==> src/rtl/seq_pkg.sv <==
// Shared definitions for the A-series sequencer: state encoding, opcode map,
// branch-condition codes, datapath selector values and flag bit positions.
package seq_pkg;

    typedef enum logic [2:0] {
        S_RESET  = 3'd0,
        S_FETCH  = 3'd1,
        S_DECODE = 3'd2,
        S_MEM    = 3'd3,
        S_EXEC   = 3'd4,
        S_HALT   = 3'd5
    } state_e;

    localparam logic [3:0] OP_NOP = 4'h0;
    localparam logic [3:0] OP_HLT = 4'h1;
    localparam logic [3:0] OP_LDI = 4'h2;
    localparam logic [3:0] OP_LD  = 4'h3;
    localparam logic [3:0] OP_ST  = 4'h4;
    localparam logic [3:0] OP_STX = 4'h5;
    localparam logic [3:0] OP_JMP = 4'h6;
    localparam logic [3:0] OP_RET = 4'h7;
    localparam logic [3:0] OP_BRD = 4'h8;
    localparam logic [3:0] OP_BRX = 4'h9;
    localparam logic [3:0] OP_ADD = 4'hA;
    localparam logic [3:0] OP_SUB = 4'hB;
    localparam logic [3:0] OP_AND = 4'hC;
    localparam logic [3:0] OP_OR  = 4'hD;
    localparam logic [3:0] OP_XOR = 4'hE;
    localparam logic [3:0] OP_ILL = 4'hF;

    localparam logic [1:0] CN_Z  = 2'b00;
    localparam logic [1:0] CN_NZ = 2'b01;
    localparam logic [1:0] CN_LT = 2'b10;
    localparam logic [1:0] CN_C  = 2'b11;

    localparam logic [1:0] DATA_SRC_IMM = 2'b00;
    localparam logic [1:0] DATA_SRC_MEM = 2'b01;
    localparam logic [1:0] DATA_SRC_ALU = 2'b10;

    localparam logic [1:0] PC_SRC_BRA = 2'b00;
    localparam logic [1:0] PC_SRC_RET = 2'b01;
    localparam logic [1:0] PC_SRC_REG = 2'b10;

    localparam logic [1:0] ADDR_SRC_PC = 2'b00;
    localparam logic [1:0] ADDR_SRC_IR = 2'b10;

    localparam int unsigned FLG_Z = 0;
    localparam int unsigned FLG_C = 1;
    localparam int unsigned FLG_N = 2;
    localparam int unsigned FLG_V = 3;

endpackage

==> src/rtl/branch_cond.sv <==
// Branch condition evaluator: maps a 2-bit condition code and the {V,N,C,Z}
// flag vector onto a single take/not-take decision.
module branch_cond
    import seq_pkg::*;
(
    input  logic [1:0] cn,
    input  logic [3:0] flags,
    output logic       take
);

    always_comb begin
        take = 1'b0;
        case (cn)
            CN_Z:    take = flags[FLG_Z];
            CN_NZ:   take = ~flags[FLG_Z];
            CN_LT:   take = flags[FLG_N] ^ flags[FLG_V];
            CN_C:    take = flags[FLG_C];
            default: take = 1'b0;
        endcase
    end

endmodule

==> src/rtl/seq_control_ws.sv <==
// Multi-cycle instruction sequencer with a variable-latency memory handshake,
// access timeout, illegal-opcode trap and halt/resume.
module seq_control_ws
    import seq_pkg::*;
#(
    parameter int unsigned DataWidth  = 16,
    parameter int unsigned ALUOpSize  = 4,
    parameter int unsigned MemTimeout = 15
) (
    input  logic                 Clk,
    input  logic                 Reset,
    input  logic [DataWidth-1:0] IR,
    input  logic [3:0]           ALU_FlgsIn,
    input  logic                 MEM_Ack,
    input  logic                 Resume,
    output logic                 MEM_Req,
    output logic                 MEM_Wr,
    output logic [1:0]           ADDR_Src,
    output logic                 IR_Ld,
    output logic                 PC_Rst,
    output logic                 PC_Inc,
    output logic                 PC_Ld,
    output logic [1:0]           PC_Src,
    output logic                 BRA_Src,
    output logic                 STK_Ld,
    output logic                 REG_WE,
    output logic [1:0]           DATA_Src,
    output logic                 Src1_Sel,
    output logic [ALUOpSize-1:0] ALU_Op,
    output logic                 ALU_Ld,
    output logic                 FLG_Ld,
    output logic                 FLG_Rst,
    output logic                 Halt,
    output logic                 Fault
);

    localparam int unsigned CntWidth = $clog2(MemTimeout + 1);

    state_e                state_q, state_d;
    logic [CntWidth-1:0]   wait_cnt_q, wait_cnt_d;
    logic                  fault_q, fault_d;

    logic [3:0]            opcode;
    logic [1:0]            cn;
    logic                  jp_link;
    logic                  br_take;
    logic                  wait_limit;
    logic [ALUOpSize-1:0]  alu_op_val;
    logic                  unused_ir_low;

    assign opcode        = IR[DataWidth-1 -: 4];
    assign cn            = IR[DataWidth-5 -: 2];
    assign jp_link       = IR[DataWidth-5];
    assign alu_op_val    = ALUOpSize'(opcode - OP_ADD);
    assign wait_limit    = (wait_cnt_q == CntWidth'(MemTimeout));
    assign unused_ir_low = ^IR[DataWidth-7:0];

    branch_cond u_branch_cond (
        .cn    (cn),
        .flags (ALU_FlgsIn),
        .take  (br_take)
    );

    // NOTE: every output and next-state signal gets a default before the case so no path leaves one unassigned (which would infer a latch).
    always_comb begin
        state_d    = state_q;
        wait_cnt_d = '0;
        fault_d    = fault_q;
        MEM_Req    = 1'b0;
        MEM_Wr     = 1'b0;
        ADDR_Src   = ADDR_SRC_PC;
        IR_Ld      = 1'b0;
        PC_Rst     = 1'b0;
        PC_Inc     = 1'b0;
        PC_Ld      = 1'b0;
        PC_Src     = PC_SRC_BRA;
        BRA_Src    = 1'b0;
        STK_Ld     = 1'b0;
        REG_WE     = 1'b0;
        DATA_Src   = DATA_SRC_IMM;
        Src1_Sel   = 1'b1;
        ALU_Op     = '0;
        ALU_Ld     = 1'b0;
        FLG_Ld     = 1'b0;
        FLG_Rst    = 1'b0;
        Halt       = 1'b0;

        case (state_q)
            S_RESET: begin
                PC_Rst  = 1'b1;
                FLG_Rst = 1'b1;
                state_d = S_FETCH;
            end

            S_FETCH: begin
                MEM_Req  = 1'b1;
                ADDR_Src = ADDR_SRC_PC;
                if (MEM_Ack) begin
                    IR_Ld   = 1'b1;
                    PC_Inc  = 1'b1;
                    state_d = S_DECODE;
                end
            end

            S_DECODE: begin
                state_d = S_FETCH;
                case (opcode)
                    OP_NOP: ;
                    OP_HLT: state_d = S_HALT;
                    OP_LDI: begin
                        REG_WE   = 1'b1;
                        DATA_Src = DATA_SRC_IMM;
                    end
                    OP_LD, OP_ST, OP_STX: state_d = S_MEM;
                    OP_JMP: begin
                        PC_Ld  = 1'b1;
                        PC_Src = PC_SRC_REG;
                        STK_Ld = ~jp_link;
                    end
                    OP_RET: begin
                        PC_Ld  = 1'b1;
                        PC_Src = PC_SRC_RET;
                    end
                    OP_BRD, OP_BRX: begin
                        FLG_Rst = 1'b1;
                        if (br_take) begin
                            PC_Ld   = 1'b1;
                            PC_Src  = PC_SRC_BRA;
                            BRA_Src = (opcode == OP_BRD);
                        end
                    end
                    OP_ADD, OP_SUB, OP_AND, OP_OR, OP_XOR: begin
                        ALU_Op  = alu_op_val;
                        ALU_Ld  = 1'b1;
                        FLG_Ld  = 1'b1;
                        state_d = S_EXEC;
                    end
                    default: begin
                        fault_d = 1'b1;
                        state_d = S_HALT;
                    end
                endcase
            end

            S_MEM: begin
                MEM_Req  = 1'b1;
                ADDR_Src = ADDR_SRC_IR;
                case (opcode)
                    OP_ST: begin
                        MEM_Wr   = 1'b1;
                        Src1_Sel = 1'b0;
                    end
                    OP_STX: begin
                        MEM_Wr   = 1'b1;
                        Src1_Sel = 1'b1;
                    end
                    default: begin
                        if (MEM_Ack) begin
                            REG_WE   = 1'b1;
                            DATA_Src = DATA_SRC_MEM;
                        end
                    end
                endcase
                if (MEM_Ack) state_d = S_FETCH;
            end

            S_EXEC: begin
                REG_WE   = 1'b1;
                DATA_Src = DATA_SRC_ALU;
                ALU_Op   = alu_op_val;
                state_d  = S_FETCH;
            end

            S_HALT: begin
                Halt = 1'b1;
                if (Resume && !fault_q) state_d = S_FETCH;
            end

            default: state_d = S_RESET;
        endcase

        // Shared wait/timeout handling for both memory phases; an ack in the
        // limit cycle has already advanced the state above and wins.
        if ((state_q == S_FETCH || state_q == S_MEM) && !MEM_Ack) begin
            if (wait_limit) begin
                fault_d = 1'b1;
                state_d = S_HALT;
            end else begin
                wait_cnt_d = wait_cnt_q + CntWidth'(1);
            end
        end
    end

    assign Fault = fault_q;

    // NOTE: Reset is synchronous and checked first, so it overrides any in-flight access or halt.
    always_ff @(posedge Clk) begin
        if (Reset) begin
            state_q    <= S_RESET;
            wait_cnt_q <= '0;
            fault_q    <= 1'b0;
        end else begin
            state_q    <= state_d;
            wait_cnt_q <= wait_cnt_d;
            fault_q    <= fault_d;
        end
    end

endmodule

==> config.mk <==
export PLATFORM = asap7
export DESIGN_NAME = seq_control_ws
export DESIGN_NICKNAME = d
export VERILOG_FILES = /design/src/rtl/seq_pkg.sv /design/src/rtl/branch_cond.sv /design/src/rtl/seq_control_ws.sv
export SDC_FILE = /design/constraint.sdc
export NUM_CORES = 1
export LEC_CHECK = 0
export BUFFER_PORTS_ARGS = -buffer_cell BUFx4_ASAP7_75t_R
export CAP_MARGIN = 10
export CORE_MARGIN = 2.5
export CORE_UTILIZATION = 49
export CORNER = TC
export DETAILED_ROUTE_END_ITERATION = 10
export PLACE_DENSITY = 0.93
export RECOVER_POWER = 25
export SETUP_SLACK_MARGIN = 40.0
export SLEW_MARGIN = 25
export SYNTH_ARGS = -nofsm -noshare
export SYNTH_HDL_FRONTEND = slang
export SYNTH_SLANG_ARGS = --single-unit
==> constraint.sdc <==
# times in ps, capacitances in fF
create_clock -name Clk -period 580 [get_ports Clk]
set_clock_uncertainty 10 [all_clocks]
set_input_delay 174 -clock Clk [delete_from_list [all_inputs] [get_ports Clk]]
set_output_delay 174 -clock Clk [all_outputs]
set_load 5 [all_outputs]
==> impl_metrics.py, run 1 <==
metrics = {
    "status": {
        "outcome": "completed",
    },
    "sta": {
        "rsz0062_at_grt": "false",
        "hold_viol_final": 0,
        "fin_tns_setup_ps": 0,
        "setup_viol": 0,
        "tightest_slew_ps": 93.6,
        "relSlewSlack_pct": 70.8,
        "period_share_pct": 93.0,
        "finalMaxSlewViolations": 0,
        "min_period_ps": 540,
        "max_freq_mhz": 1850,
        "worst_slack_ps": 40.3,
    },
    "critical_path": {
        "path_class": "in2out",
        "reg2reg_slack_ps": 347,
        "timing.critical_path.slowest_stage_cell": "OR3x1",
        "crit_path_end_kind": "output port",
        "crit_required_ps": 396,
        "cpPeakStageDelay_ps": 39,
        "cp_top_family": "simple AND/OR/NAND/NOR gates",
        "cp-start-kind": "primary input",
        "crit_chain": "BUFx2, INVx4, OR3x1, AND3x4, OR3x2, BUFx4",
        "critPathBufInv": 3,
        "cp_max_fo": 10,
        "worstPathArrival_ps": 356,
    },
    "synthesis": {
        "synthSimpleGateAreaFrac_pct": 44.9,
        "synth_top_area_cell": "DFFHQNx1",
        "yosys_most_used_dff": "DFFHQNx1",
        "synth.distinct_cells": 29,
        "synth_common_cells": "14 x AND3x1, 12 x AND2x2, 11 x INVx1",
        "avgSynthCellArea_um2": 0.109,
        "synthesis.nets": 129,
        "synth_comb_area_leader": "simple AND/OR/NAND/NOR gates",
        "synth_top_area_share_pct": 20.4,
        "async_flop_share_pct": 0,
        "synth_xor_area_share_pct": 7.02,
        "synth_warnings": 1,
        "synthAdderAreaFrac_pct": 0,
        "syn_area_um2": 11.4,
        "synth_seq_cells": 8,
        "synthMostInstantiatedCell": "AND3x1",
        "synth_compound_area_share_pct": 12.2,
        "synth_seq_area_share_pct": 20.4,
        "synthCells": 105,
        "synth_area_leaders": "DFFHQNx1 20%, AND3x1 11%, AND2x2 9.2%",
    },
    "die": {
        "die_h_um": 9.83,
        "dieArea_um2": 96.6,
        "rows": 17,
        "ioPinCount": 49,
        "dieWidth_um": 9.83,
        "start_util_pct": 52.4,
        "core_area_um2": 21.8,
    },
    "detailed_routing": {
        "final_antenna_net_count": 0,
        "drt_first_pass_iters": 2,
        "via_per_inst": 5.96,
        "wl_um": 301,
        "num_vias": 1007,
        "drc": 0,
        "drt_iter0_drc": 88,
        "wl_per_cell_um": 1.78,
    },
    "cts": {
        "cts_root_buf": "BUFx2",
        "clock_sinks": 8,
        "clk_latency_ps": 38,
        "htreeDepth": 1,
        "cts_buffers": 3,
        "cts_setup_buffers": 0,
        "cts_tree": "done",
        "cts.path.max_buffers": 2,
        "clk_pin_slew_ps": 15,
        "ctsResizeCount": 0,
        "cts_hold_buf": 0,
    },
    "cells_and_area": {
        "n_antenna_cell": 0,
        "layout.nets": 161,
        "final_cell_area_um2": 15.4,
        "area_growth_pct": 34.7,
        "drive_gt1_share_pct": 52.6,
    },
    "placement": {
        "place_congestion": 0.491,
        "dp_hpwl_um": 266,
        "pre_cts_slack_ps": 45.3,
        "io_buffers": 37,
        "place_area_um2": 15.2,
    },
    "global_route": {
        "grt_max_degree": 13,
        "grt_overflow_total": 0,
        "grt_pass1_vias": 965,
        "grt_pass1_wl_um": 475,
        "grtUsageTotal_pct": 3.78,
    },
    "hold_path": {
        "hp-class": "reg2reg",
    },
    "power_and_ir_drop": {
        "powerDensity_nw_per_um2": 2970,
        "p_total_mw": 0.0457,
        "peakVddDrop_mv": 1.60,
        "p_leak_nw": 16.4,
    },
    "job": {
        "max_cap_viol_count": 0,
    },
}
## report_power, final
part           leakage [nW]  switching (mW)  internal, mW
Combinational          14.4         0.00869       0.00822
Sequential             1.77         0.00109        0.0170
Clock                 0.205         0.00541       0.00529
## state kept, by name, summed over array words and instances, names as in the netlist
name and count:
Fault 1, state_q 3, wait_cnt_q 4
## path summary, 6_finish.rpt
kind            startpoint  cells after the start             to
min          wait_cnt_q[2]                      2  wait_cnt_q[2]
min reg2reg  wait_cnt_q[2]                      2  wait_cnt_q[2]
max                 IR[14]                      6         REG_WE
max reg2reg  wait_cnt_q[0]                      4     state_q[2]
## placed cells by master, fill, tap and decap left out, types with 3 or more instances in the layout
cell | Yosys | layout
BUFx4 | 0 | 36
AND3x1 | 14 | 14
AND2x2 | 12 | 12
INVx1 | 11 | 11
DFFHQNx1 | 8 | 8
OR3x1 | 7 | 7
NOR2x1 | 5 | 5
OR4x1 | 5 | 5
NAND2x1 | 4 | 4
OA21x2 | 4 | 4
BUFx2 | 4 | 4
XOR2x2 | 3 | 3
## logic make-up after synthesis
logic type / Yosys count
compound gates: 12
xor+xnor: 5
buf+inv: 24
flops: 8
other cells: 1
simple gates: 55
## layout make-up
type / count / area, um^2
clock buffers: 3 / 0.219
fillers: 122 / 6.42
inverters: 14 / 0.729
multi-input cells: 72 / 7.33
flip-flops and latches: 8 / 2.33
well taps: 34 / 0.991
tie cells: 1 / 0.0437
repair buffers: 37 / 3.75
## worst reg2reg max path: cells and delay by family, from the launching register on
| kind | cells | stage delay, ps |
|---|---|---|
| flops | 1 | 64 |
| simple gates | 3 | 125 |
| compound gates | 1 | 23 |
## through the flow
| stage | hold WS (ps) | cells | util, % |
|---|---|---|---|
| after floorplan | 54.3 | 105 | - |
| after global placement | 55.4 | 166 | 69.7 |
| after detailed placement | 57.7 | 166 | 69.7 |
| after CTS | 57.0 | 169 | 70.7 |
| after global routing | 60.4 | 169 | 70.6 |
| final | 57.1 | 169 | 70.6 |
## layer usage
metal	vias to the layer above	GRT usage [%]	wire, um
M1	412	-	-
M2	498	6.83	97
M3	78	6.77	134
M4	19	3.58	53
M5	0	1.54	15
M6	0	0	0
M7	-	0	0
No activity file was read; power rests on OpenSTA's default activity.
==> run 2: changes to the inputs <==
Settings changed: ABC_AREA set to 1, CORE_UTILIZATION 49 to 52, PLACE_DENSITY 0.93 to 0.94.
==> run 2 against run 1 <==
Effect of this change: sequential share of layout area shrank 2.2 points; cell count grew 13%; combinational power grew 22%; wire length grew 3.0%; total power grew 8.5%; largest power group is now combinational logic.
==> impl_metrics.py, run 2 <==
metrics = {
    "power_and_ir_drop": {
        "p_leak_nw": 17.7,
        "intPower_mw": 0.0308,
        "peakVddDrop_mv": 1.52,
        "powerDensity_nw_per_um2": 2750,
        "combPwrFrac_pct": 41.9,
        "p_sw_mw": 0.0187,
        "p_clk_share_pct": 21.4,
        "swShare_pct": 37.7,
        "p_total_mw": 0.0495,
        "p_seq_share_pct": 36.7,
    },
    "cells_and_area": {
        "largest_register_ffs": 4,
        "layout.nets": 181,
        "regMostFlops": "wait_cnt_q",
        "utilization_pct": 73.0,
        "drive_gt1_share_pct": 43.2,
        "area_growth_pct": 31.2,
        "layout_commonest_cell": "BUFx4",
        "n_antenna_cell": 0,
        "fillers": 141,
        "layout_common_cells": "36 x BUFx4, 17 x NAND2x1, 15 x INVx1, 14 x NOR2x1, 14 x AOI21x1",
    },
    "synthesis": {
        "synth_area_leaders": "DFFHQNx1 17%, AOI21x1 12%, NAND2x1 11%",
        "synthesis.nets": 146,
        "synth.distinct_cells": 29,
        "synthAdderAreaFrac_pct": 0,
        "async_flop_share_pct": 0,
        "synthMostInstantiatedCell": "NAND2x1",
        "synth_seq_cells": 8,
        "synth_top_area_cell": "DFFHQNx1",
        "synth_top_area_share_pct": 17.0,
        "synth_seq_area_share_pct": 17.0,
        "syn_area_um2": 13.7,
        "synth_comb_area_leader": "simple AND/OR/NAND/NOR gates",
        "synthSimpleGateAreaFrac_pct": 47.2,
        "synth_warnings": 1,
        "synth_common_cells": "17 x NAND2x1, 15 x INVx1, 14 x AOI21x1",
        "yosys_most_used_dff": "DFFHQNx1",
        "synth_xor_area_share_pct": 3.51,
        "synth_compound_area_share_pct": 19.0,
        "synthCells": 122,
        "avgSynthCellArea_um2": 0.112,
    },
    "sta": {
        "worst_slack_ps": 48.9,
        "max_freq_mhz": 1880,
        "setup_viol": 0,
        "finalMaxSlewViolations": 0,
        "rsz0062_at_grt": "false",
        "hold_viol_final": 0,
        "min_period_ps": 531,
        "hold_slack_ps": 54.8,
        "fin_tns_setup_ps": 0,
        "relSlewSlack_pct": 75.0,
        "tightest_slew_ps": 80.0,
        "period_share_pct": 91.6,
    },
    "detailed_routing": {
        "via_per_inst": 5.40,
        "drt_first_pass_iters": 2,
        "drc": 0,
        "num_vias": 1032,
        "wl_um": 310,
        "final_antenna_net_count": 0,
        "wl_per_cell_um": 1.62,
        "drt_iter0_drc": 19,
    },
    "global_route": {
        "grt_overflow_total": 0,
        "grt_pass1_vias": 1048,
        "grt_max_degree": 10,
        "grtUsageTotal_pct": 3.81,
        "grt_pass1_wl_um": 506,
    },
    "status": {
        "outcome": "completed",
    },
    "die": {
        "dieWidth_um": 10.1,
        "start_util_pct": 55.6,
        "core_area_um2": 24.7,
        "dieArea_um2": 103,
        "die_h_um": 10.1,
        "ioPinCount": 49,
        "rows": 18,
    },
    "job": {
        "max_cap_viol_count": 0,
    },
    "critical_path": {
        "r2r-end": "wait_cnt_q[3]",
        "worstPathArrival_ps": 347,
        "cp_max_fo": 8,
        "crit_path_end_kind": "output port",
        "cp-startpoint": "IR[13]",
        "path_class": "in2out",
        "r2r_cells": 6,
        "reg2reg_slack_ps": 341,
        "crit_required_ps": 396,
        "cp-start-kind": "primary input",
        "r2r_start": "state_q[0]",
        "critPathCapture": "FLG_Ld",
    },
    "cts": {
        "htreeDepth": 1,
        "cts_tree": "done",
        "cts_setup_buffers": 0,
        "cts.path.max_buffers": 2,
        "cts_buffers": 3,
        "cts_root_buf": "BUFx2",
        "clk_pin_slew_ps": 16,
        "cts_hold_buf": 0,
        "clk_latency_ps": 37,
        "clock_sinks": 8,
        "ctsResizeCount": 0,
    },
    "placement": {
        "dp_hpwl_um": 287,
        "io_buffers": 37,
        "place_congestion": 0.469,
        "pre_cts_slack_ps": 52.4,
    },
    "hold_path": {
        "hp-class": "reg2reg",
    },
}
==> run 2: cell count changes in the layout (fill, tap and decap cells not counted), moves of 3 or more <==
cell,change
NOR2x2,+3
INVx1,+4
OR4x1,-5
AND3x1,-9
OR3x1,-6
AOI21x1,+14
NOR2x1,+9
NAND2x1,+13
NAND3x1,+5
AND2x2,-8
==> run 2: layer usage <==
| metal | vias up | GRT usage [%] | wire length (um) | part of all wire [%] |
|---|---|---|---|---|
| M1 | 441 | - | - | - |
| M4 | 27 | 1.28 | 26 | 8.4 |
| M5 | 0 | 1.46 | 17 | 5.5 |
| M7 | - | 0 | 0 | 0 |
| M2 | 511 | 7.82 | 119 | 38 |
| M6 | 0 | 0 | 0 | 0 |
| M3 | 53 | 7.81 | 146 | 47 |
==> run 2: kinds of logic (layout without fill, tap and decap cells) <==
| group | Yosys count | in the layout |
|---|---|---|
| simple gates | 58 | 58 |
| buf+inv | 29 | 62 |
| xor+xnor | 3 | 3 |
| flops | 8 | 8 |
| other cells | 1 | 1 |
| compound gates | 23 | 23 |
==> run 2: power groups by stage <==
stage / Combinational, mW / Sequential, mW / Clock (mW)
final: 0.0207 / 0.0182 / 0.0106
after global placement: 0.0210 / 0.0187 / 0
after floorplan: 0.0156 / 0.0186 / 0
after CTS: 0.0213 / 0.0182 / 0.0106
after global routing: 0.0217 / 0.0182 / 0.0114
after detailed placement: 0.0213 / 0.0187 / 0
==> run 2: worst min-delay path by stage <==
stage | from | end | slack, ps | cells after the start
floorplan | wait_cnt_q[0] | wait_cnt_q[0] | 53 | 1
global placement | wait_cnt_q[0] | wait_cnt_q[0] | 54 | 1
detailed placement | wait_cnt_q[0] | wait_cnt_q[0] | 55 | 1
CTS | wait_cnt_q[0] | wait_cnt_q[0] | 55 | 1
global route | wait_cnt_q[0] | wait_cnt_q[0] | 57 | 1
finish | wait_cnt_q[0] | wait_cnt_q[0] | 55 | 1
==> run 2: worst max-delay path, stage by stage <==
cell	delay, ps
BUFx2	31
INVx4	20
NOR2x2	16
NAND2x1	18
INVx1	15
OAI21x1	22
INVx1	14
BUFx4	33
==> run 2: final cells by class <==
class	count	area, um^2	area share (%)
Tie cell	1	0.0437	0.243
Timing Repair Buffer	37	3.75	20.8
Clock buffer	3	0.219	1.21
Sequential cell	8	2.33	13.0
Multi-Input combinational cell	84	9.45	52.5
Tap cell	36	1.05	5.83
Inverter	22	1.17	6.48
==> run 2: metrics by stage <==
stage / instances / area (um^2)
detailed placement: 188 / 17.9
floorplan: 122 / 13.7
finish: 191 / 18.0
CTS: 191 / 18.2
global placement: 188 / 17.9
global route: 191 / 18.0
==> run 3: changes to the inputs <==
Settings changed: CORE_MARGIN 2.5 to 1.
==> run 3 against run 2 <==
Effect of this change: via count rose by 3.7%; clock power about the same; sequential share of layout area about the same; die area decreased by 50%; combinational power barely moved; wire length is 17% lower; global-route usage up 2.7 points; largest cell class unchanged; highest routed layer unchanged.
==> impl_metrics.py, run 3 (synthesis gave the netlist of run 2 again) <==
metrics = {
    "cts": {
        "clock_sinks": 8,
        "cts_root_buf": "BUFx2",
        "clk_latency_ps": 37,
        "clk_pin_slew_ps": 15,
        "cts_buffers": 3,
        "cts.path.max_buffers": 2,
        "ctsResizeCount": 0,
        "cts_setup_buffers": 0,
        "htreeDepth": 1,
        "cts_tree": "done",
        "cts_hold_buf": 0,
    },
    "sta": {
        "relSlewSlack_pct": 75.1,
        "period_share_pct": 92.1,
        "worst_slack_ps": 46.0,
        "tightest_slew_ps": 79.6,
        "setup_viol": 0,
        "fin_tns_setup_ps": 0,
        "max_freq_mhz": 1870,
        "min_period_ps": 534,
        "rsz0062_at_grt": "false",
        "hold_viol_final": 0,
        "finalMaxSlewViolations": 0,
    },
    "die": {
        "dieArea_um2": 50.9,
        "core_area_um2": 24.7,
        "rows": 18,
        "start_util_pct": 55.6,
        "die_h_um": 7.14,
        "ioPinCount": 49,
        "dieWidth_um": 7.14,
    },
    "placement": {
        "place_congestion": 0.478,
        "dp_hpwl_um": 233,
        "pre_cts_slack_ps": 50.5,
        "place_area_um2": 17.9,
        "io_buffers": 37,
    },
    "critical_path": {
        "crit_required_ps": 396,
        "worstPathArrival_ps": 350,
        "cp_max_fo": 8,
        "r2r_start": "state_q[0]",
        "path_class": "in2out",
        "r2r-end": "wait_cnt_q[2]",
        "reg2reg_slack_ps": 336,
        "cp-start-kind": "primary input",
        "r2r_cells": 6,
        "crit_path_end_kind": "output port",
    },
    "detailed_routing": {
        "num_vias": 1070,
        "wl_m4_um": 28,
        "wl_um": 257,
        "drt_iter0_drc": 8,
        "route.m3.wl_um": 127,
        "m2_length_um": 90,
        "wl_per_cell_um": 1.35,
        "drt_first_pass_iters": 2,
        "via_per_inst": 5.60,
        "drc": 0,
        "final_antenna_net_count": 0,
    },
    "global_route": {
        "grtUsageTotal_pct": 6.46,
        "grt_max_degree": 10,
        "grt_pass1_vias": 1073,
        "grt_overflow_total": 0,
        "grt_pass1_wl_um": 432,
    },
    "power_and_ir_drop": {
        "swShare_pct": 37.6,
        "p_seq_share_pct": 36.8,
        "powerDensity_nw_per_um2": 2740,
        "p_sw_mw": 0.0186,
        "p_clk_share_pct": 21.3,
        "p_leak_nw": 17.6,
        "combPwrFrac_pct": 41.9,
        "intPower_mw": 0.0308,
        "peakVddDrop_mv": 1.76,
    },
    "cells_and_area": {
        "layout_commonest_cell": "BUFx4",
        "layout_common_cells": "36 x BUFx4, 17 x NAND2x1, 16 x INVx1, 14 x AOI21x1, 13 x NOR2x1",
        "n_antenna_cell": 0,
        "fillers": 143,
        "regMostFlops": "wait_cnt_q",
        "largest_register_ffs": 4,
        "area_growth_pct": 31.5,
        "seq_area_um2": 2.33,
        "utilization_pct": 73.1,
        "multiInputGateArea_um2": 9.51,
        "layout.nets": 181,
        "final_cell_area_um2": 18.0,
        "drive_gt1_share_pct": 43.2,
    },
    "hold_path": {
        "hold_start": "wait_cnt_q[0]",
        "min_to": "wait_cnt_q[0]",
        "hp-class": "reg2reg",
        "whs_path_depth": 1,
    },
    "job": {
        "max_cap_viol_count": 0,
    },
    "status": {
        "outcome": "completed",
    },
}
-- run 3: changes by cell type in the layout (fill, tap and decap cells not counted) --
cell / delta
NOR2x2: +1
NOR2x1: -1
INVx3: -1
INVx1: +1
-- run 3: per-stage QoR --
| stage | power (mW) | cells | hold WS [ps] |
|---|---|---|---|
| final | 0.0494 | 191 | 55.0 |
| after global routing | 0.0511 | 191 | 58.5 |
| after floorplan | 0.0342 | 122 | 52.8 |
| after CTS | 0.0501 | 191 | 55.1 |
| after global placement | 0.0395 | 188 | 54.4 |
| after detailed placement | 0.0399 | 188 | 55.1 |
-- run 3: final cells by class --
type	count	share of cell area [%]
clock buffers	3	1.21
inverters	22	6.31
multi-input cells	84	52.7
flip-flops and latches	8	12.9
well taps	36	5.82
tie cells	1	0.243
repair buffers	37	20.8
-- run 3: how the worst max path moves through the flow --
stage                start      to  cells past startpoint
floorplan           IR[15]  FLG_Ld                      7
global placement    IR[13]  FLG_Ld                      8
detailed placement  IR[13]  ALU_Ld                      8
CTS                 IR[13]  ALU_Ld                      8
global route        IR[13]  ALU_Ld                      8
finish              IR[13]  ALU_Ld                      8
-- run 3: power groups by stage --
stage	combinational [mW]	sequential, mW	clock [mW]
finish	0.0207	0.0182	0.0105
global route	0.0215	0.0182	0.0113
CTS	0.0212	0.0182	0.0107
detailed placement	0.0212	0.0187	0
global placement	0.0208	0.0187	0
floorplan	0.0156	0.0186	0
-- run 3: worst max-delay path, cell delays in order --
cell and delay [ps]:
BUFx2 31, INVx4 20, NOR2x2 17, NAND2x1 19, INVx1 15, OAI21x1 22
INVx1 16, BUFx4 33
-- run 3: layer usage --
metal  global-route usage [%]  share of wire (%)
M5                       2.11                4.7
M4                       2.56                 11
M3                       13.3                 49
M2                       13.4                 35
M6                          0                  0
M7                          0                  0
